<file path="config.mk">
export PLATFORM = asap7
export DESIGN_NAME = rd_req_arbiter_flat
export DESIGN_NICKNAME = d
export VERILOG_FILES = /design/src/rtl/afu_mgr_pkg.sv /design/src/rtl/rd_req_arbiter_if.sv /design/src/rtl/rr_arbiter.sv /design/src/rtl/rd_req_arbiter.sv /design/src/flat_wrapper.sv
export SDC_FILE = /design/constraint.sdc
export NUM_CORES = 1
export LEC_CHECK = 0
export BUFFER_PORTS_ARGS = -buffer_cell BUFx2_ASAP7_75t_R
export CORE_AREA = 1 1 47.9 48.1
export CORNER = BC
export CTS_CLUSTER_DIAMETER = 25
export DETAILED_ROUTE_END_ITERATION = 10
export DIE_AREA = 0 0 48.9 49.1
export PLACE_DENSITY = 0.47
export SYNTH_ARGS = -nofsm -noshare
export SYNTH_HDL_FRONTEND = slang
export SYNTH_HIERARCHICAL = 1
export SYNTH_MINIMUM_KEEP_SIZE = 0
export SYNTH_SLANG_ARGS = --single-unit
export TNS_END_PERCENT = 5
</file>
<file path="constraint.sdc">
# times in ps, capacitances in fF
create_clock -name clk -period 550 [get_ports clk]
set_input_delay 110 -clock clk [delete_from_list [all_inputs] [get_ports clk]]
set_output_delay 110 -clock clk [all_outputs]
set_load 1 [all_outputs]
</file>
<file path="src/rtl/afu_mgr_pkg.sv">
// Shared AFU-manager definitions: port-id sizing, mdata field layout and
// pack/unpack helpers for the {pad, port id, tag} mdata encoding.
package afu_mgr_pkg;

  // Helpers work on a fixed wide container; callers cast to their real width.
  localparam int MDATA_HELPER_W = 64;

  // The user tag always occupies the low end of mdata.
  localparam int TAG_LSB = 0;

  // Bits needed to name one of num_ports ports (at least one bit).
  function automatic int port_id_width(input int num_ports);
    return (num_ports <= 2) ? 1 : $clog2(num_ports);
  endfunction

  // The port id sits directly above the tag.
  function automatic int port_id_lsb(input int tag_width);
    return TAG_LSB + tag_width;
  endfunction

  // Build {zero pad, port id, tag}; fields are masked to their widths.
  function automatic logic [MDATA_HELPER_W-1:0] pack_mdata(
    input int          tag_width,
    input int          id_width,
    input logic [31:0] port_id,
    input logic [31:0] tag
  );
    logic [MDATA_HELPER_W-1:0] id_mask;
    logic [MDATA_HELPER_W-1:0] tag_mask;
    id_mask  = (MDATA_HELPER_W'(1) << id_width) - MDATA_HELPER_W'(1);
    tag_mask = (MDATA_HELPER_W'(1) << tag_width) - MDATA_HELPER_W'(1);
    return ((MDATA_HELPER_W'(port_id) & id_mask) << port_id_lsb(tag_width)) |
           ((MDATA_HELPER_W'(tag) & tag_mask) << TAG_LSB);
  endfunction

  // Extract the port-id field of an mdata word.
  function automatic logic [31:0] unpack_port_id(
    input int                        tag_width,
    input int                        id_width,
    input logic [MDATA_HELPER_W-1:0] mdata
  );
    logic [MDATA_HELPER_W-1:0] id_mask;
    id_mask = (MDATA_HELPER_W'(1) << id_width) - MDATA_HELPER_W'(1);
    return 32'((mdata >> port_id_lsb(tag_width)) & id_mask);
  endfunction

  // Extract the user-tag field of an mdata word.
  function automatic logic [31:0] unpack_tag(
    input int                        tag_width,
    input logic [MDATA_HELPER_W-1:0] mdata
  );
    logic [MDATA_HELPER_W-1:0] tag_mask;
    tag_mask = (MDATA_HELPER_W'(1) << tag_width) - MDATA_HELPER_W'(1);
    return 32'((mdata >> TAG_LSB) & tag_mask);
  endfunction

endpackage

</file>
<file path="src/rtl/rd_req_arbiter_if.sv">
// Bundle of the read-port, host request and host response signals around the
// read request arbiter. master = ports + host side, slave = arbiter.
interface rd_req_arbiter_if #(
  parameter int NUM_PORTS   = 4,
  parameter int ADDR_WIDTH  = 48,
  parameter int MDATA_WIDTH = 16,
  parameter int TAG_WIDTH   = 12,
  parameter int DATA_WIDTH  = 512
);
  logic [NUM_PORTS-1:0]            port_en;
  logic [NUM_PORTS-1:0]            req_valid;
  logic [NUM_PORTS*ADDR_WIDTH-1:0] req_addr;
  logic [NUM_PORTS*TAG_WIDTH-1:0]  req_tag;
  logic [NUM_PORTS-1:0]            req_ready;
  logic                            out_rd_available;
  logic                            out_rd_en;
  logic [ADDR_WIDTH-1:0]           out_rd_addr;
  logic [MDATA_WIDTH-1:0]          out_rd_mdata;
  logic                            resp_valid;
  logic [MDATA_WIDTH-1:0]          resp_mdata;
  logic [DATA_WIDTH-1:0]           resp_data;
  logic [NUM_PORTS-1:0]            port_resp_valid;
  logic [TAG_WIDTH-1:0]            port_resp_tag;
  logic [DATA_WIDTH-1:0]           port_resp_data;
  logic [NUM_PORTS*16-1:0]         outstanding;
  logic                            idle;
  logic                            err_bad_id;
  logic                            err_underflow;

  modport master (
    output port_en, req_valid, req_addr, req_tag, out_rd_available,
           resp_valid, resp_mdata, resp_data,
    input  req_ready, out_rd_en, out_rd_addr, out_rd_mdata,
           port_resp_valid, port_resp_tag, port_resp_data,
           outstanding, idle, err_bad_id, err_underflow
  );

  modport slave (
    input  port_en, req_valid, req_addr, req_tag, out_rd_available,
           resp_valid, resp_mdata, resp_data,
    output req_ready, out_rd_en, out_rd_addr, out_rd_mdata,
           port_resp_valid, port_resp_tag, port_resp_data,
           outstanding, idle, err_bad_id, err_underflow
  );
endinterface

</file>
<file path="src/rtl/rr_arbiter.sv">
// Round-robin arbiter: one-hot grant to the first requester at or after the
// pointer; the pointer moves just past the winner on every grant.
module rr_arbiter
  import afu_mgr_pkg::*;
#(
  parameter int NUM_PORTS = 4,
  localparam int IDX_W    = port_id_width(NUM_PORTS)
) (
  input  logic                 clk,
  input  logic                 reset,
  input  logic [NUM_PORTS-1:0] i_req,
  output logic [NUM_PORTS-1:0] o_grant,
  output logic [IDX_W-1:0]     o_grant_idx,
  output logic                 o_grant_valid
);

  logic [IDX_W-1:0]     r_ptr;
  logic [NUM_PORTS-1:0] w_grant;
  logic [IDX_W-1:0]     w_idx;
  logic [IDX_W-1:0]     w_cand;
  logic                 w_found;

  // Scan from the pointer, wrapping modulo NUM_PORTS; first requester wins.
  always_comb begin
    w_grant = '0;
    w_idx   = '0;
    w_cand  = '0;
    w_found = 1'b0;
    for (int k = 0; k < NUM_PORTS; k++) begin
      w_cand = IDX_W'((int'(r_ptr) + k) % NUM_PORTS);
      if (!w_found && i_req[w_cand]) begin
        w_grant[w_cand] = 1'b1;
        w_idx           = w_cand;
        w_found         = 1'b1;
      end
    end
  end

  // Advance the pointer past the winner; hold it when nobody is granted.
  always_ff @(posedge clk) begin
    if (reset) begin
      r_ptr <= '0;
    end else if (w_found) begin
      r_ptr <= (w_idx == IDX_W'(NUM_PORTS - 1)) ? '0 : w_idx + IDX_W'(1);
    end
  end

  assign o_grant       = w_grant;
  assign o_grant_idx   = w_idx;
  assign o_grant_valid = w_found;

endmodule

</file>
<file path="src/rtl/rd_req_arbiter.sv">
// Shares the host read request channel among NUM_PORTS read ports: picks one
// eligible port per cycle, tags mdata with the port id, tracks per-port
// in-flight reads and steers read responses back to their port.
module rd_req_arbiter
  import afu_mgr_pkg::*;
#(
  parameter int NUM_PORTS       = 4,
  parameter int ADDR_WIDTH      = 48,
  parameter int MDATA_WIDTH     = 16,
  parameter int TAG_WIDTH       = 12,
  parameter int MAX_OUTSTANDING = 64,
  parameter int DATA_WIDTH      = 512
) (
  input logic            clk,
  input logic            reset,
  rd_req_arbiter_if.slave bus
);

  localparam int PID_W = port_id_width(NUM_PORTS);
  localparam int CNT_W = 16;

  // Refuse configurations whose mdata cannot hold {port id, tag}.
  if (TAG_WIDTH + PID_W > MDATA_WIDTH) begin : g_bad_mdata_cfg
    $error("rd_req_arbiter: TAG_WIDTH + port id width exceeds MDATA_WIDTH");
  end
  if (NUM_PORTS < 2 || NUM_PORTS > 16) begin : g_bad_ports_cfg
    $error("rd_req_arbiter: NUM_PORTS must be within 2..16");
  end

  logic [NUM_PORTS-1:0]   w_elig;
  logic [NUM_PORTS-1:0]   w_arb_req;
  logic [NUM_PORTS-1:0]   w_grant;
  logic [PID_W-1:0]       w_grant_idx;
  logic                   w_grant_valid;
  logic [ADDR_WIDTH-1:0]  w_sel_addr;
  logic [TAG_WIDTH-1:0]   w_sel_tag;
  logic [MDATA_WIDTH-1:0] w_req_mdata;
  logic [31:0]            w_resp_id;
  logic [TAG_WIDTH-1:0]   w_resp_tag;
  logic                   w_resp_bad;
  logic [NUM_PORTS-1:0]   w_resp_hit;
  logic [NUM_PORTS-1:0]   w_underflow;
  logic [NUM_PORTS-1:0]   w_cnt_zero;

  logic                   r_rd_en;
  logic [ADDR_WIDTH-1:0]  r_rd_addr;
  logic [MDATA_WIDTH-1:0] r_rd_mdata;
  logic [NUM_PORTS-1:0]   r_resp_valid;
  logic [TAG_WIDTH-1:0]   r_resp_tag;
  logic [DATA_WIDTH-1:0]  r_resp_data;
  logic                   r_err_bad_id;
  logic                   r_err_underflow;

  // Nothing is granted while the host channel is almost full.
  assign w_arb_req = w_elig & {NUM_PORTS{bus.out_rd_available}};

  rr_arbiter #(
    .NUM_PORTS (NUM_PORTS)
  ) u_rr_arbiter (
    .clk           (clk),
    .reset         (reset),
    .i_req         (w_arb_req),
    .o_grant       (w_grant),
    .o_grant_idx   (w_grant_idx),
    .o_grant_valid (w_grant_valid)
  );

  assign bus.req_ready = w_grant;

  // One-hot mux of the winning port's address and tag.
  always_comb begin
    w_sel_addr = '0;
    w_sel_tag  = '0;
    for (int p = 0; p < NUM_PORTS; p++) begin
      if (w_grant[p]) begin
        w_sel_addr = bus.req_addr[p*ADDR_WIDTH +: ADDR_WIDTH];
        w_sel_tag  = bus.req_tag[p*TAG_WIDTH +: TAG_WIDTH];
      end
    end
  end

  assign w_req_mdata = MDATA_WIDTH'(pack_mdata(TAG_WIDTH, PID_W, 32'(w_grant_idx), 32'(w_sel_tag)));

  // Register the granted request toward the host for exactly one cycle.
  always_ff @(posedge clk) begin
    if (reset) begin
      r_rd_en    <= 1'b0;
      r_rd_addr  <= '0;
      r_rd_mdata <= '0;
    end else begin
      r_rd_en <= w_grant_valid;
      if (w_grant_valid) begin
        r_rd_addr  <= w_sel_addr;
        r_rd_mdata <= w_req_mdata;
      end
    end
  end

  // Decode the response id; ids beyond the last port are foreign and dropped.
  assign w_resp_id  = unpack_port_id(TAG_WIDTH, PID_W, MDATA_HELPER_W'(bus.resp_mdata));
  assign w_resp_tag = TAG_WIDTH'(unpack_tag(TAG_WIDTH, MDATA_HELPER_W'(bus.resp_mdata)));
  assign w_resp_bad = bus.resp_valid & (w_resp_id >= 32'(NUM_PORTS));

  for (genvar gi = 0; gi < NUM_PORTS; gi++) begin : g_port
    logic [CNT_W-1:0] r_cnt;

    assign w_resp_hit[gi]  = bus.resp_valid & (w_resp_id == 32'(gi));
    assign w_elig[gi]      = bus.req_valid[gi] & bus.port_en[gi] &
                             (r_cnt < CNT_W'(MAX_OUTSTANDING));
    assign w_cnt_zero[gi]  = (r_cnt == '0);
    // A response with nothing in flight and no same-cycle grant is an underflow.
    assign w_underflow[gi] = w_resp_hit[gi] & ~w_grant[gi] & w_cnt_zero[gi];
    assign bus.outstanding[gi*CNT_W +: CNT_W] = r_cnt;

    // In-flight count: +1 per grant, -1 per response, saturating at zero.
    always_ff @(posedge clk) begin
      if (reset) begin
        r_cnt <= '0;
      end else if (w_grant[gi] && !w_resp_hit[gi]) begin
        r_cnt <= r_cnt + CNT_W'(1);
      end else if (w_resp_hit[gi] && !w_grant[gi] && !w_cnt_zero[gi]) begin
        r_cnt <= r_cnt - CNT_W'(1);
      end
    end
  end

  // Steer each good response to its port with registered tag and data.
  always_ff @(posedge clk) begin
    if (reset) begin
      r_resp_valid <= '0;
      r_resp_tag   <= '0;
      r_resp_data  <= '0;
    end else begin
      r_resp_valid <= w_resp_hit;
      if (bus.resp_valid && !w_resp_bad) begin
        r_resp_tag  <= w_resp_tag;
        r_resp_data <= bus.resp_data;
      end
    end
  end

  // Sticky error flags, cleared only by reset.
  always_ff @(posedge clk) begin
    if (reset) begin
      r_err_bad_id    <= 1'b0;
      r_err_underflow <= 1'b0;
    end else begin
      r_err_bad_id    <= r_err_bad_id | w_resp_bad;
      r_err_underflow <= r_err_underflow | (|w_underflow);
    end
  end

  assign bus.out_rd_en       = r_rd_en;
  assign bus.out_rd_addr     = r_rd_addr;
  assign bus.out_rd_mdata    = r_rd_mdata;
  assign bus.port_resp_valid = r_resp_valid;
  assign bus.port_resp_tag   = r_resp_tag;
  assign bus.port_resp_data  = r_resp_data;
  assign bus.idle            = (&w_cnt_zero) & ~r_rd_en;
  assign bus.err_bad_id      = r_err_bad_id;
  assign bus.err_underflow   = r_err_underflow;

endmodule
</file>
<file path="src/flat_wrapper.sv">
// flat-port wrapper written by rule: the top's interface ports become plain ports
module rd_req_arbiter_flat import afu_mgr_pkg::*;
#(
  parameter int NUM_PORTS       = 4,
  parameter int ADDR_WIDTH      = 48,
  parameter int MDATA_WIDTH     = 16,
  parameter int TAG_WIDTH       = 12,
  parameter int MAX_OUTSTANDING = 64,
  parameter int DATA_WIDTH      = 512
)
  (clk, reset, bus_port_en, bus_req_valid, bus_req_addr, bus_req_tag, bus_out_rd_available, bus_resp_valid, bus_resp_mdata, bus_resp_data, bus_req_ready, bus_out_rd_en, bus_out_rd_addr, bus_out_rd_mdata, bus_port_resp_valid, bus_port_resp_tag, bus_port_resp_data, bus_outstanding, bus_idle, bus_err_bad_id, bus_err_underflow);
  rd_req_arbiter_if #(.NUM_PORTS(NUM_PORTS), .ADDR_WIDTH(ADDR_WIDTH), .MDATA_WIDTH(MDATA_WIDTH), .TAG_WIDTH(TAG_WIDTH), .DATA_WIDTH(DATA_WIDTH)) bus_i ();
  input logic clk;
  input logic reset;
  input wire logic [$bits(bus_i.port_en)-1:0] bus_port_en;
  input wire logic [$bits(bus_i.req_valid)-1:0] bus_req_valid;
  input wire logic [$bits(bus_i.req_addr)-1:0] bus_req_addr;
  input wire logic [$bits(bus_i.req_tag)-1:0] bus_req_tag;
  input wire logic [$bits(bus_i.out_rd_available)-1:0] bus_out_rd_available;
  input wire logic [$bits(bus_i.resp_valid)-1:0] bus_resp_valid;
  input wire logic [$bits(bus_i.resp_mdata)-1:0] bus_resp_mdata;
  input wire logic [$bits(bus_i.resp_data)-1:0] bus_resp_data;
  output wire logic [$bits(bus_i.req_ready)-1:0] bus_req_ready;
  output wire logic [$bits(bus_i.out_rd_en)-1:0] bus_out_rd_en;
  output wire logic [$bits(bus_i.out_rd_addr)-1:0] bus_out_rd_addr;
  output wire logic [$bits(bus_i.out_rd_mdata)-1:0] bus_out_rd_mdata;
  output wire logic [$bits(bus_i.port_resp_valid)-1:0] bus_port_resp_valid;
  output wire logic [$bits(bus_i.port_resp_tag)-1:0] bus_port_resp_tag;
  output wire logic [$bits(bus_i.port_resp_data)-1:0] bus_port_resp_data;
  output wire logic [$bits(bus_i.outstanding)-1:0] bus_outstanding;
  output wire logic [$bits(bus_i.idle)-1:0] bus_idle;
  output wire logic [$bits(bus_i.err_bad_id)-1:0] bus_err_bad_id;
  output wire logic [$bits(bus_i.err_underflow)-1:0] bus_err_underflow;
  assign bus_i.port_en = bus_port_en;
  assign bus_i.req_valid = bus_req_valid;
  assign bus_i.req_addr = bus_req_addr;
  assign bus_i.req_tag = bus_req_tag;
  assign bus_i.out_rd_available = bus_out_rd_available;
  assign bus_i.resp_valid = bus_resp_valid;
  assign bus_i.resp_mdata = bus_resp_mdata;
  assign bus_i.resp_data = bus_resp_data;
  assign bus_req_ready = bus_i.req_ready;
  assign bus_out_rd_en = bus_i.out_rd_en;
  assign bus_out_rd_addr = bus_i.out_rd_addr;
  assign bus_out_rd_mdata = bus_i.out_rd_mdata;
  assign bus_port_resp_valid = bus_i.port_resp_valid;
  assign bus_port_resp_tag = bus_i.port_resp_tag;
  assign bus_port_resp_data = bus_i.port_resp_data;
  assign bus_outstanding = bus_i.outstanding;
  assign bus_idle = bus_i.idle;
  assign bus_err_bad_id = bus_i.err_bad_id;
  assign bus_err_underflow = bus_i.err_underflow;
  rd_req_arbiter #(.NUM_PORTS(NUM_PORTS), .ADDR_WIDTH(ADDR_WIDTH), .MDATA_WIDTH(MDATA_WIDTH), .TAG_WIDTH(TAG_WIDTH), .MAX_OUTSTANDING(MAX_OUTSTANDING), .DATA_WIDTH(DATA_WIDTH)) u_core (.clk(clk), .reset(reset), .bus(bus_i));
endmodule
</file>
Yosys cells after proc, flatten, opt, wreduce, memory -nomap -nowiden

Cells that the tools add are included.
Widths: inputs -> output; s select.

Bits in registers: 661
Input bits: 780
Output and inout bits: 664
Logic and storage cells: 168

Add/subtract/negate cells: 12
Magnitude comparators: 13
Equality and inequality tests: 4
Mux-type cells: 45
Bitwise operators: 34
Reductions and logical operators: 47

Operators by type and width:

| kind                  | number |
|---|---|
| $mux 48               | 4 |
| $mux 16               | 8 |
| $add 16x1->16 const B | 4 |
| $logic_not 16->1      | 4 |
| $lt 16x7->1 const B   | 4 |
| $sub 16x1->16 const B | 4 |
| $mux 12               | 4 |
| $logic_not 32->1      | 1 |
| $and 1x1->1           | 22 |
| $logic_and 1x1->1     | 20 |
| $logic_not 1->1       | 16 |
| $mux 4                | 4 |
| $or 14x12->14         | 1 |
| $lt 2x3->1 const B    | 4 |
| $mux 1                | 12 |
| $or 4x4->4            | 3 |
| $mux 2                | 5 |
| $bmux 1 s2            | 4 |
| $demux 1 s2           | 4 |
| $ge 2x1->1 const B    | 4 |
| $reduce_bool 2->1     | 4 |
| $eq 2x2->1 const B    | 3 |
| $not 1->1             | 5 |
| $add 2x1->2 const B   | 2 |
| other kinds (7)       | 9 |

Logic depth before layout (Yosys ltp)

Gate-level depths: netlist (run 1).

Depth in word-level cells: 20
Gate-level depth with buffers: 22
Depth with buffers taken out: 18

By module

Netlist (run 1), hierarchy kept.

By module, submodules not included:

| module         | instances | cells each | area an instance (µm²) | sequential area each (µm²) |
|---|---|---|---|---|
| rd_req_arbiter | 1         | 3,706      | 452.957                | 191.290 |
| rr_arbiter     | 1         | 29         | 3.383                  | 0.583 |

Least setup slack after synthesis (run 1)

No wires, ideal clock.

Kind: input to register
From: input bus_port_en[2]
To: register u_core.g_port[0].r_cnt[14]
Setup time: 15.1 ps
Arrival: 509.5 ps
Data required time: 534.9 ps
Path slack: 25.4 ps
Cell stages on the path: 18
Buffers on the path: 3
Path through: AND3x1 AND4x1 AO21x1 OAI21x1 AO22x1 AND2x2 BUFx2 OA31x2 INVx3 BUFx2 BUFx3 FAx1 OR4x1 AO21x1 AO222x2 OR5x1 INVx1 OR3x1

Cells in the longest elaborated chain, start to end: 19
Elaborated cells between the ends (all ways): 33
Those cells by class: mux: 16; bitwise: 6; reduce/logical: 11

RTL lines:

| what                               | line                  | source |
|---|---|---|
| from (decl)                        | flat_wrapper.sv:15    | `input wire logic [$bits(bus_i.port_en)-1:0] bus_port_en;` |
| $and 1x1->1 (*) (2 in series)      | rd_req_arbiter.sv:108 | `assign w_elig[gi] = bus.req_valid[gi] & bus.port_en[gi] &` |
| $and 4x4->4 (*)                    | rd_req_arbiter.sv:55  | `assign w_arb_req = w_elig & {NUM_PORTS{bus.out_rd_available}};` |
| named net u_core.w_arb_req[2]      | rd_req_arbiter.sv:31  | `logic [NUM_PORTS-1:0] w_arb_req;` |
| $bmux 1 s2                         | rr_arbiter.sv:31      | `if (!w_found && i_req[w_cand]) begin` |
| $mux 1 (implied by the code)       | rr_arbiter.sv:31      |  |
| $mux 1                             | rr_arbiter.sv:31      |  |
| $logic_not 1->1                    | rr_arbiter.sv:31      |  |
| $logic_and 1x1->1                  | rr_arbiter.sv:31      |  |
| [3 not listed]                     | --                    |  |
| $mux 1                             | rr_arbiter.sv:31      |  |
| $logic_not 1->1                    | rr_arbiter.sv:31      |  |
| $logic_and 1x1->1                  | rr_arbiter.sv:31      |  |
| $mux 4 (*)                         | rr_arbiter.sv:31      |  |
| named net bus_req_ready[0]         | flat_wrapper.sv:23    | `output wire logic [$bits(bus_i.req_ready)-1:0] bus_req_ready;` |
| $logic_not 1->1                    | rd_req_arbiter.sv:121 | `end else if (w_resp_hit[gi] && !w_grant[gi] && !w_cnt_zero[gi]) begin` |
| $logic_and 1x1->1 (2 in series)    | rd_req_arbiter.sv:121 |  |
| $reduce_bool 2->1 (no source line) | --                    |  |
| to (signal assigned)               | rd_req_arbiter.sv:120 | `r_cnt <= r_cnt + CNT_W'(1);` |
| to (signal assigned)               | rd_req_arbiter.sv:122 | `r_cnt <= r_cnt - CNT_W'(1);` |
| to (decl)                          | rd_req_arbiter.sv:105 | `logic [CNT_W-1:0] r_cnt;` |

The timed path passes the listed nets; every way through them passes the cells marked *. The select of a mux whose other input is x is not followed.
A chain may end at the register's enable or synchronous reset.

Worst setup path after layout (run 1)

From: register u_core.g_port[1].r_cnt[7]
To: register u_core.g_port[3].r_cnt[14]

Cells in the longest elaborated chain, start to end: 19
Elaborated cells between the ends (all ways): 33
Those cells by class: order compare: 1; mux: 16; bitwise: 5; reduce/logical: 11

RTL lines:

| what                               | line                  | source |
|---|---|---|
| from (decl)                        | rd_req_arbiter.sv:105 |  |
| from (signal assigned)             | rd_req_arbiter.sv:120 |  |
| from (signal assigned)             | rd_req_arbiter.sv:122 |  |
| $lt 16x7->1 (*)                    | rd_req_arbiter.sv:109 | `(r_cnt < CNT_W'(MAX_OUTSTANDING));` |
| $and 1x1->1 (*)                    | rd_req_arbiter.sv:108 |  |
| $and 4x4->4 (*)                    | rd_req_arbiter.sv:55  |  |
| named net u_core.w_arb_req[1]      | rd_req_arbiter.sv:31  |  |
| $bmux 1 s2                         | rr_arbiter.sv:31      |  |
| $mux 1 (implied by the code)       | rr_arbiter.sv:31      |  |
| $mux 1                             | rr_arbiter.sv:31      |  |
| $logic_not 1->1                    | rr_arbiter.sv:31      |  |
| [3 not listed]                     | --                    |  |
| $logic_and 1x1->1                  | rr_arbiter.sv:31      |  |
| $mux 1                             | rr_arbiter.sv:31      |  |
| $logic_not 1->1                    | rr_arbiter.sv:31      |  |
| $logic_and 1x1->1                  | rr_arbiter.sv:31      |  |
| $mux 4 (*)                         | rr_arbiter.sv:31      |  |
| $logic_not 1->1                    | rd_req_arbiter.sv:121 |  |
| $logic_and 1x1->1 (2 in series)    | rd_req_arbiter.sv:121 |  |
| $reduce_bool 2->1 (no source line) | --                    |  |
| to (signal assigned)               | rd_req_arbiter.sv:120 |  |
| to (signal assigned)               | rd_req_arbiter.sv:122 |  |
| to (decl)                          | rd_req_arbiter.sv:105 |  |

Marks and branches as above.

==> qor.yml, run 1 <==
status: "finished with violations"
violations: "max-slew violations"
max_slew_margin_pct: -9.84
cts_setup_buffers: 0
hold_path_class: "input pin to flop"
rows: 174
crit_top_cell: "AND4x1"
clkLatencyLatePin_ps: 77
cts_tree: "done"
timing.fmax_mhz: 1930
start_util_pct: 20.7
syn_inst: 3735
cts_buffers: 41
yosys_warnings: 34
cp_data_required_time_ps: 607
total_power_uw: 7790
via_per_inst: 7.08
path_buf_inv: 2
die_area_mm2: 0.00240
worstSetupEndpointType: "flop"
slowest_delay_ps: 57
grt.overflow.total: 0
drt_iter0_markers: 834
yosys.area.top_type_share_pct: 42.0
io_pins: 1444
synth.most_common_cell: "INVx1"
min_period_ps: 517
grt_max_degree: 133
final_area_um2: 582
io_buffers: 1438
ctsHoldBuffers: 0
synth_commonest_cells: "INVx1 (690), DFFHQNx1 (658), OA211x2 (605), NAND2x1 (549), BUFx2 (287)"
wire_per_inst_um: 3.82
track_usage_pct: 9.89
combPwrFrac_pct: 44.4
hold_viol_final: 0
ys_types: 46
post_cts_resized: 0
netlist_area_um2: 456
crit_fanout: 13
n_fill_cell: 10300
first_pass_iters: 4
antenna_cells: 0
die-height_um: 49.1
grt_first_pass_wirelength_mm: 27.3
clk_pin_slew_ps: 20
seq_power_share_pct: 30.5
cts_root_buf: "BUFx16f"
seq_area_frac_synth_pct: 42.0
syn_area_per_cell_um2: 0.122
synth-seq-cells: 658
cp_slowest_cell: "DFFHQNx1"
power.share.clock_pct: 25.1
core_area_mm2: 0.00220
synth-async-reset-ratio_pct: 0
cap_viol_max_count: 0
die_w_um: 48.9
cts.path.max_buffers: 3
maxSlewViolCount: 63
path_cells: "AND4x1 > AND4x1 > AND4x1 > INVx3 > OA211x2 > OA22x2 > AND2x2 > AND2x2 > INVx2 > FAx1 > OR2x2 > OR3x1 > AO32x1 > AO221x1 > AND3x1 > OR3x1 > AOI21x1"
start_kind: "flop"
finalCritPeriodShare_pct: 94.1
htreeDepth: 2
setup-tns-final_ps: 0
powerDensity_mw_per_mm2: 13400
place_congestion: 0.599
switching_share_pct: 33.9
place_hpwl_mm: 17.2
critPathKind: "flop to flop"
worst_pin_slew_ps: 351
grt_pass1_vias: 35100
crit_family: "simple AND/OR/NAND/NOR gates"
synthTopCellsByArea: "DFFHQNx1 (42%), OA211x2 (15%), NAND2x1 (11%)"
placed_cell_area_um2: 558
yosysTopAreaCell: "DFFHQNx1"
rsz0062_at_grt: "no"
drc: 0
vdd_drop_max_mv: 3.94
routed_wirelength_mm: 20.8
critPathArrivalTime_ps: 574
ys.flop_type: "DFFHQNx1"
p_sw_uw: 2640
p_int_uw: 5150
setup_viol: 0
multi_input_area_um2: 211
final_net_count: 5758
area_growth_pct: 27.6
drive_gt1_share_pct: 51.6
leakage_uw: 0.372
seq_area_um2: 192
cts.sinks: 658
vias: 38500
ant_nets: 0
finClkSkew_ps: 12.5
final cells by class:
class	instances	area share (%)
inverter	698	5.30
clock inverter	18	0.488
clock buffer	57	3.67
multi-input combinational	2076	36.3
tie	3	0.0225
tap	436	2.18
sequential	658	32.9
timing repair buffer	1496	19.1
through the flow:
stage	utilization, %	instances	setup slack (ps)	hold WS [ps]
2_1_floorplan	-	3737	25.4	49.0
3_3_place_gp	25.3	5366	32.9	51.3
3_5_place_dp	25.3	5366	33.5	50.8
4_1_cts	26.4	5441	17.3	32.3
5_1_grt	26.4	5442	15.7	44.1
6_report	26.4	5442	32.6	50.1
power groups by stage:
stage               Clock (µW)  Sequential (µW)  Combinational (µW)
finish                    1960             2370                3460
global route              2030             2390                3610
CTS                       1980             2370                3460
detailed placement           0             2430                3450
global placement             0             2430                3440
floorplan                    0             2330                2820
final timing paths:
path	start	endpoint	slack (ps)	cells past startpoint
setup / recovery	u_core/g_port[1].r_cnt[7]	u_core/g_port[3].r_cnt[14]	33	17
hold / removal	bus_resp_data[280]	u_core/bus.port_resp_data[280]	50	2
setup reg to reg	u_core/g_port[1].r_cnt[7]	u_core/g_port[3].r_cnt[14]	33	17
hold reg to reg	u_core/bus.out_rd_addr[26]	u_core/bus.out_rd_addr[26]	52	2
layer usage:
metal / wire, µm / GRT usage [%]
M5: 2110 / 5.91
M3: 8130 / 16.6
M6: 2 / 0
M7: 0 / 0
M4: 3230 / 7.52
M2: 7300 / 19.6
registers in the layout, indices dropped and copies added (netlist names):
signal	flops
u_core/bus.out_rd_mdata	14
u_core/bus.port_resp_valid	4
u_core/bus.out_rd_addr	48
u_core/bus.out_rd_en	1
u_core/bus.err_underflow	1
u_core/g_port.r_cnt	64
u_core/u_rr_arbiter/r_ptr	2
u_core/bus.port_resp_tag	12
u_core/bus.port_resp_data	512
kinds of logic (layout without fill, tap and decap cells):
kind of cell    after synthesis  count (layout)  synth area share, %
other cells                   1               3              0.00958
buf+inv                    1000            2269                 11.6
compound gates              876             876                 21.9
fa+ha+maj                     4               4                0.179
simple gates               1153            1153                 22.7
flops                       658             658                 42.0
xor+xnor                     43              43                 1.52
cells in the final DEF, fill, tap and decap left out, types with 5 or more instances in the layout:
cell type | synthesis | final
AOI21x1 | 16 | 16
BUFx3 | 12 | 37
OA21x2 | 86 | 86
OA22x2 | 8 | 8
OA211x2 | 605 | 605
DFFHQNx1 | 658 | 658
AND2x2 | 243 | 243
INVx3 | 3 | 12
BUFx4f | 0 | 8
INVx2 | 4 | 5
AOI22x1 | 6 | 6
BUFx2 | 287 | 1438
OR3x1 | 108 | 108
OR4x1 | 26 | 26
AOI211x1 | 7 | 7
AND3x1 | 100 | 100
AND4x1 | 45 | 45
AO32x1 | 9 | 9
BUFx6f | 3 | 20
OR2x2 | 12 | 12
OAI21x1 | 17 | 17
INVx1 | 690 | 688
XNOR2x2 | 39 | 39
NOR2x1 | 29 | 29
BUFx16f | 0 | 6
OR5x1 | 13 | 13
BUFx24 | 0 | 42
AND5x1 | 16 | 16
NAND2x1 | 549 | 549
AO21x1 | 101 | 101
AO22x1 | 7 | 7
Note: power is estimated with default switching activity, not from simulation.
==> inputs of run 2 (changes only) <==
CORE_AREA = 1 1 48.2 48.4   (was 1 1 47.9 48.1)
DIE_AREA = 0 0 49.2 49.4   (was 0 0 48.9 49.1)
==> run 2 against run 1 <==
  * Hold slack improved by 0.35 ps
  * Combinational power is essentially flat
  * Sequential power about the same
  * Global-route usage up 0.061 points
  * Non-clock buffer count down 6
  * Critical endpoint is now bus_req_ready[2]
  * The run now ends clean
==> qor.yml, run 2 (synthesis gave the netlist of run 1 again) <==
status: "finished, final reports clean"
setup_viol: 0  # unchanged
critPathArrivalTime_ps: 417  # -157 ps
cts.sinks: 658  # unchanged
place_hpwl_mm: 17.7  # +2.7%
cp_slowest_cell: "DFFHQNx2"
routed_wirelength_mm: 21.2  # +2.0%
slowest_delay_ps: 53  # -3 ps
grt_max_degree: 131  # -1.5%
r2r_setup_slack_ps: 37  # +5 ps
die-height_um: 49.4  # +0.61%
largest_reg_flops: 512  # unchanged
finClkSkew_ps: 12.7  # +0.220 ps
layout_common_cells: "BUFx2 (1444), INVx1 (688), DFFHQNx1 (656)"
setup-tns-final_ps: 0  # unchanged
io_buffers: 1438  # unchanged
path_cells: "AND4x1 > AND4x1 > AND4x1 > INVx3 > OA211x2 > OA22x2 > INVx1 > NOR2x2 > BUFx6f > BUFx2"
hold_viol_final: 0  # unchanged
crit_top_cell: "AND4x1"
n_fill_cell: 10400  # +0.35%
vdd_drop_max_mv: 3.55  # -9.8%
final_common_cell: "BUFx2"
timing.fmax_mhz: 1900  # -1.9%
max_slew_margin_pct: 9.11  # +19 points
die_w_um: 49.2  # +0.61%
vias: 38400  # -0.35%
cap_viol_max_count: 0  # unchanged
worst_pin_slew_ps: 291  # -60.6 ps
cts_root_buf: "BUFx16f"
finalCritPeriodShare_pct: 95.9  # +1.8 points
grt_first_pass_wirelength_mm: 27.7  # +1.5%
rsz0062_at_grt: "no"
wire_per_inst_um: 3.90  # +2.2%
leakage_uw: 0.371  # -0.27%
cts_setup_buffers: 0  # unchanged
htreeDepth: 2  # unchanged
worstSetupEndpointType: "output port"
drive_gt1_share_pct: 51.6  # about the same
maxSlewViolCount: 0  # -100%
grt.overflow.total: 0  # unchanged
die_area_mm2: 0.00243  # +1.2%
clk_pin_slew_ps: 27  # +7 ps
antenna_cells: 0  # unchanged
clkLatencyLatePin_ps: 77  # about the same
place_congestion: 0.606  # +1.2%
placed_cell_area_um2: 557  # -0.13%
io_pins: 1444  # unchanged
cp_data_required_time_ps: 440  # -167 ps
total_power_uw: 7740  # -0.63%
final_area_um2: 581  # -0.28%
track_usage_pct: 9.95  # +0.061 points
cts.path.max_buffers: 3  # unchanged
via_per_inst: 7.06  # -0.20%
ant_nets: 0  # unchanged
rows: 175  # +0.57%
final_net_count: 5752  # -0.10%
min_period_ps: 527  # +10.0 ps
cts_buffers: 41  # unchanged
holdWs_ps: 50.4  # +0.354 ps
start_util_pct: 20.5  # -0.24 points
area_growth_pct: 27.3
first_pass_iters: 5  # +1
critPathKind: "flop to output port"
cts_tree: "done"
powerDensity_mw_per_mm2: 13300  # -0.35%
core_area_mm2: 0.00223  # +1.2%
hold_path_class: "input pin to flop"
drc: 0  # unchanged
drt_iter0_markers: 841  # +0.84%
start_kind: "flop"
ctsHoldBuffers: 0  # unchanged
grt_pass1_vias: 35000  # -0.32%
crit_fanout: 61  # +48
## run 2: final cells by class
cell class / instances / area, µm² / area share [%]
Timing Repair Buffer: 1490 / 111 / 19.1
Clock inverter: 9 / 1.12 / 0.193
Sequential cell: 658 / 192 / 33.0
Clock buffer: 62 / 21.7 / 3.74
Tie cell: 3 / 0.131 / 0.0226
Tap cell: 438 / 12.8 / 2.20
Multi-Input combinational cell: 2076 / 211 / 36.4
Inverter: 698 / 30.9 / 5.32
## run 2: through the flow
step                      cells  worst slack [ps]  utilization, %
after floorplan            3737              25.4               -
after global placement     5361              38.6            25.0
after detailed placement   5361              37.7            25.0
after CTS                  5432              5.63            26.0
after global routing       5434              4.89            26.1
final                      5434              22.6            26.1
## run 2: power by group
group          internal (µW)  total (µW)  switching (µW)  leakage (µW)
registers               2140        2370             236         0.106
logic                   1810        3440            1630         0.242
clock network           1190        1920             735        0.0229
total                   5130        7740            2600         0.371
## run 2: timing repair
action                                  CTS  global route
hold endpoints to repair                  0             0
gates resized for setup                   6             1
cloned                                    0             0
endpoints found under the setup margin    1             1
## run 2: per-layer routing
layer  vias up  wire, µm  global-route usage, %
M7           -         0                      0
M6           0        25                  0.106
M5           8      2240                   5.99
M4         861      3300                   7.91
M3        2610      8080                   16.3
M2       20200      7540                   19.7
M1       14700         -                      -
## run 2: critical path: cells and delay by family (launching register included)
kind | cells | cell delay (ps)
compound gates | 2 | 51
buf+inv | 4 | 78
flops | 1 | 53
simple gates | 4 | 129
## run 2: final timing paths
| check | startpoint | endpoint | cells past startpoint |
|---|---|---|---|
| hold reg to reg | u_core/bus.out_rd_addr[14] | u_core/bus.out_rd_addr[14] | 2 |
| setup / recovery | u_core/g_port[1].r_cnt[7] | bus_req_ready[2] | 10 |
| setup reg to reg | u_core/g_port[1].r_cnt[7] | u_core/g_port[3].r_cnt[14] | 17 |
| hold / removal | bus_resp_data[504] | u_core/bus.port_resp_data[504] | 2 |
==> inputs of run 3 (changes only) <==
CORE_AREA = 1 1 49 49.2   (was 1 1 48.2 48.4)
DIE_AREA = 0 0 50 50.2   (was 0 0 49.2 49.4)
PLACE_DENSITY = 0.46   (was 0.47)
==> run 3 against run 2 <==
  * Setup slack gained 1.8 ps
  * Combinational power is essentially flat
  * Critical path depth shrank 1
  * Die area grew 3.3%
  * Register-to-register slack gained 14 ps
  * First-iteration DRC count grew 17%
  * Cell count grew 0.15%
  * Clock power is essentially flat
  * Final area is essentially flat
  * Core utilization shrank 0.86 points
  * Largest cell class unchanged
  * Largest power group unchanged
==> qor.yml, run 3 (synthesis gave the netlist of run 1 again) <==
status: "finished, final reports clean"
io_pins: 1444  # unchanged
wire_per_inst_um: 3.86  # -0.92%
hold_viol_final: 0  # unchanged
powerDensity_mw_per_mm2: 13400  # +0.27%
grt_pass1_vias: 34700  # -0.63%
n_fill_cell: 10700  # +3.0%
hold_path_class: "flop to flop"
via_per_inst: 7.04  # -0.33%
grt_max_degree: 115  # -12%
cts.path.max_buffers: 3  # unchanged
cts_root_buf: "BUFx16f"
layout_common_cells: "BUFx2 (1442), INVx1 (688), DFFHQNx1 (658)"
r2r-start: "u_core/g_port[1].r_cnt[7]"
ant_nets: 0  # unchanged
critPathArrivalTime_ps: 416  # -2 ps
place_hpwl_mm: 17.5  # -1.3%
cts.sinks: 658  # unchanged
min_from: "u_core/bus.out_rd_addr[37]"
cap_viol_max_count: 0  # unchanged
min_period_ps: 526  # -1.80 ps
grt_use_m4_pct: 7.86  # -0.054 points
die_w_um: 50  # +1.6%
crit_top_cell: "AND4x1"
io_buffers: 1438  # unchanged
cts_tree: "done"
timing.fmax_mhz: 1900  # +0.34%
leakage_uw: 0.371  # about the same
slowest_delay_ps: 57  # +3 ps
vdd_drop_max_mv: 5.92  # +67%
setup_viol: 0  # unchanged
vias: 38300  # -0.18%
htreeDepth: 2  # unchanged
final_common_cell: "BUFx2"
setup-tns-final_ps: 0  # unchanged
die_area_mm2: 0.00251  # +3.3%
track_usage_pct: 9.54  # -0.41 points
path_cells: "AND4x1 > AND4x1 > AND4x1 > INVx3 > OA211x2 > OA22x2 > AND2x2 > BUFx3 > BUFx2"
final_util_pct: 25.2  # -0.86 points
die-height_um: 50.2  # +1.6%
ctsHoldBuffers: 0  # unchanged
multi_input_area_um2: 211  # about the same
first_pass_iters: 4  # -1
grt.busiest_layer: "M2"
drt_iter0_markers: 987  # +17%
grt.overflow.total: 0  # unchanged
largest_reg_flops: 512  # unchanged
cts_buffers: 42  # +2.4%
routed_wirelength_mm: 21.0  # -0.78%
crit_fanout: 69  # +13%
critPathLaunch: "u_core/g_port[1].r_cnt[7]"
drc: 0  # unchanged
max_slew_margin_pct: 14.3  # +5.2 points
rows: 178  # +1.7%
worstSetupEndpointType: "output port"
finClkSkew_ps: 9.12  # -3.60 ps
seq_area_um2: 192  # about the same
clk_pin_slew_ps: 14  # -13 ps
grt_first_pass_wirelength_mm: 27.5  # -0.88%
rsz0062_at_grt: "no"
antenna_cells: 0  # unchanged
place_congestion: 0.605  # -0.13%
cts_setup_buffers: 0  # unchanged
grt_util_m2_pct: 18.9  # -0.85 points
cp_data_required_time_ps: 440  # about the same
cp_slowest_cell: "DFFHQNx1"
core_area_mm2: 0.00230  # +3.5%
final_net_count: 5751  # -0.017%
post_cts_resized: 0  # -6
critPathKind: "flop to output port"
area_growth_pct: 27.3  # about the same
final_area_um2: 581  # about the same
maxSlewViolCount: 0  # unchanged
drive_gt1_share_pct: 51.5  # -0.060 points
start_kind: "flop"
start_util_pct: 19.8  # -0.69 points
worst_pin_slew_ps: 274  # -16.7 ps
m3_usage_pct: 15.0  # -1.3 points
clkLatencyLatePin_ps: 74  # -3 ps
placed_cell_area_um2: 557  # about the same
finalCritPeriodShare_pct: 95.6  # -0.33 points
-- run 3: final cells by class --
class	instances	area share, %
clock buffer	58	3.69
timing repair buffer	1488	19.0
inverter	698	5.32
tie	3	0.0226
sequential	658	33.0
multi-input combinational	2076	36.4
clock inverter	15	0.334
tap	446	2.24
-- run 3: worst paths after layout --
| path | end | slack [ps] | cells after the start |
|---|---|---|---|
| worst max register to register | u_core/bus.out_rd_addr[18] | 52 | 13 |
| worst min-delay path | u_core/bus.out_rd_addr[37] | 52 | 2 |
| worst min register to register | u_core/bus.out_rd_addr[37] | 52 | 2 |
| worst max-delay path | bus_req_ready[3] | 24 | 9 |
-- run 3: worst max-delay path: cells and delay by family (launching register included) --
kind            cells  cell delay (ps)
compound gates      2               51
buf+inv             3               80
flops               1               57
simple gates        4              133
-- run 3: where the power goes --
group | total [µW] | switching (µW) | internal (µW)
Combinational | 3440 | 1630 | 1820
Sequential | 2370 | 235 | 2140
Clock | 1950 | 756 | 1190
-- run 3: metal layers --
| metal | share of wire, % | wire [µm] |
|---|---|---|
| M6 | 0.0095 | 2 |
| M2 | 35 | 7460 |
| M4 | 16 | 3440 |
| M7 | 0 | 0 |
| M5 | 11 | 2390 |
| M3 | 37 | 7730 |
-- run 3: through the flow --
step / setup slack [ps] / total power, µW / std cells / hold WS (ps)
after floorplan: 25.4 / 5150 / 3737 / 49.0
after global placement: 46.8 / 5860 / 5368 / 51.3
after detailed placement: 46.3 / 5870 / 5368 / 50.8
after CTS: 7.61 / 7800 / 5441 / 33.4
after global routing: 3.69 / 8010 / 5442 / 42.8
final: 24.4 / 7760 / 5442 / 51.5
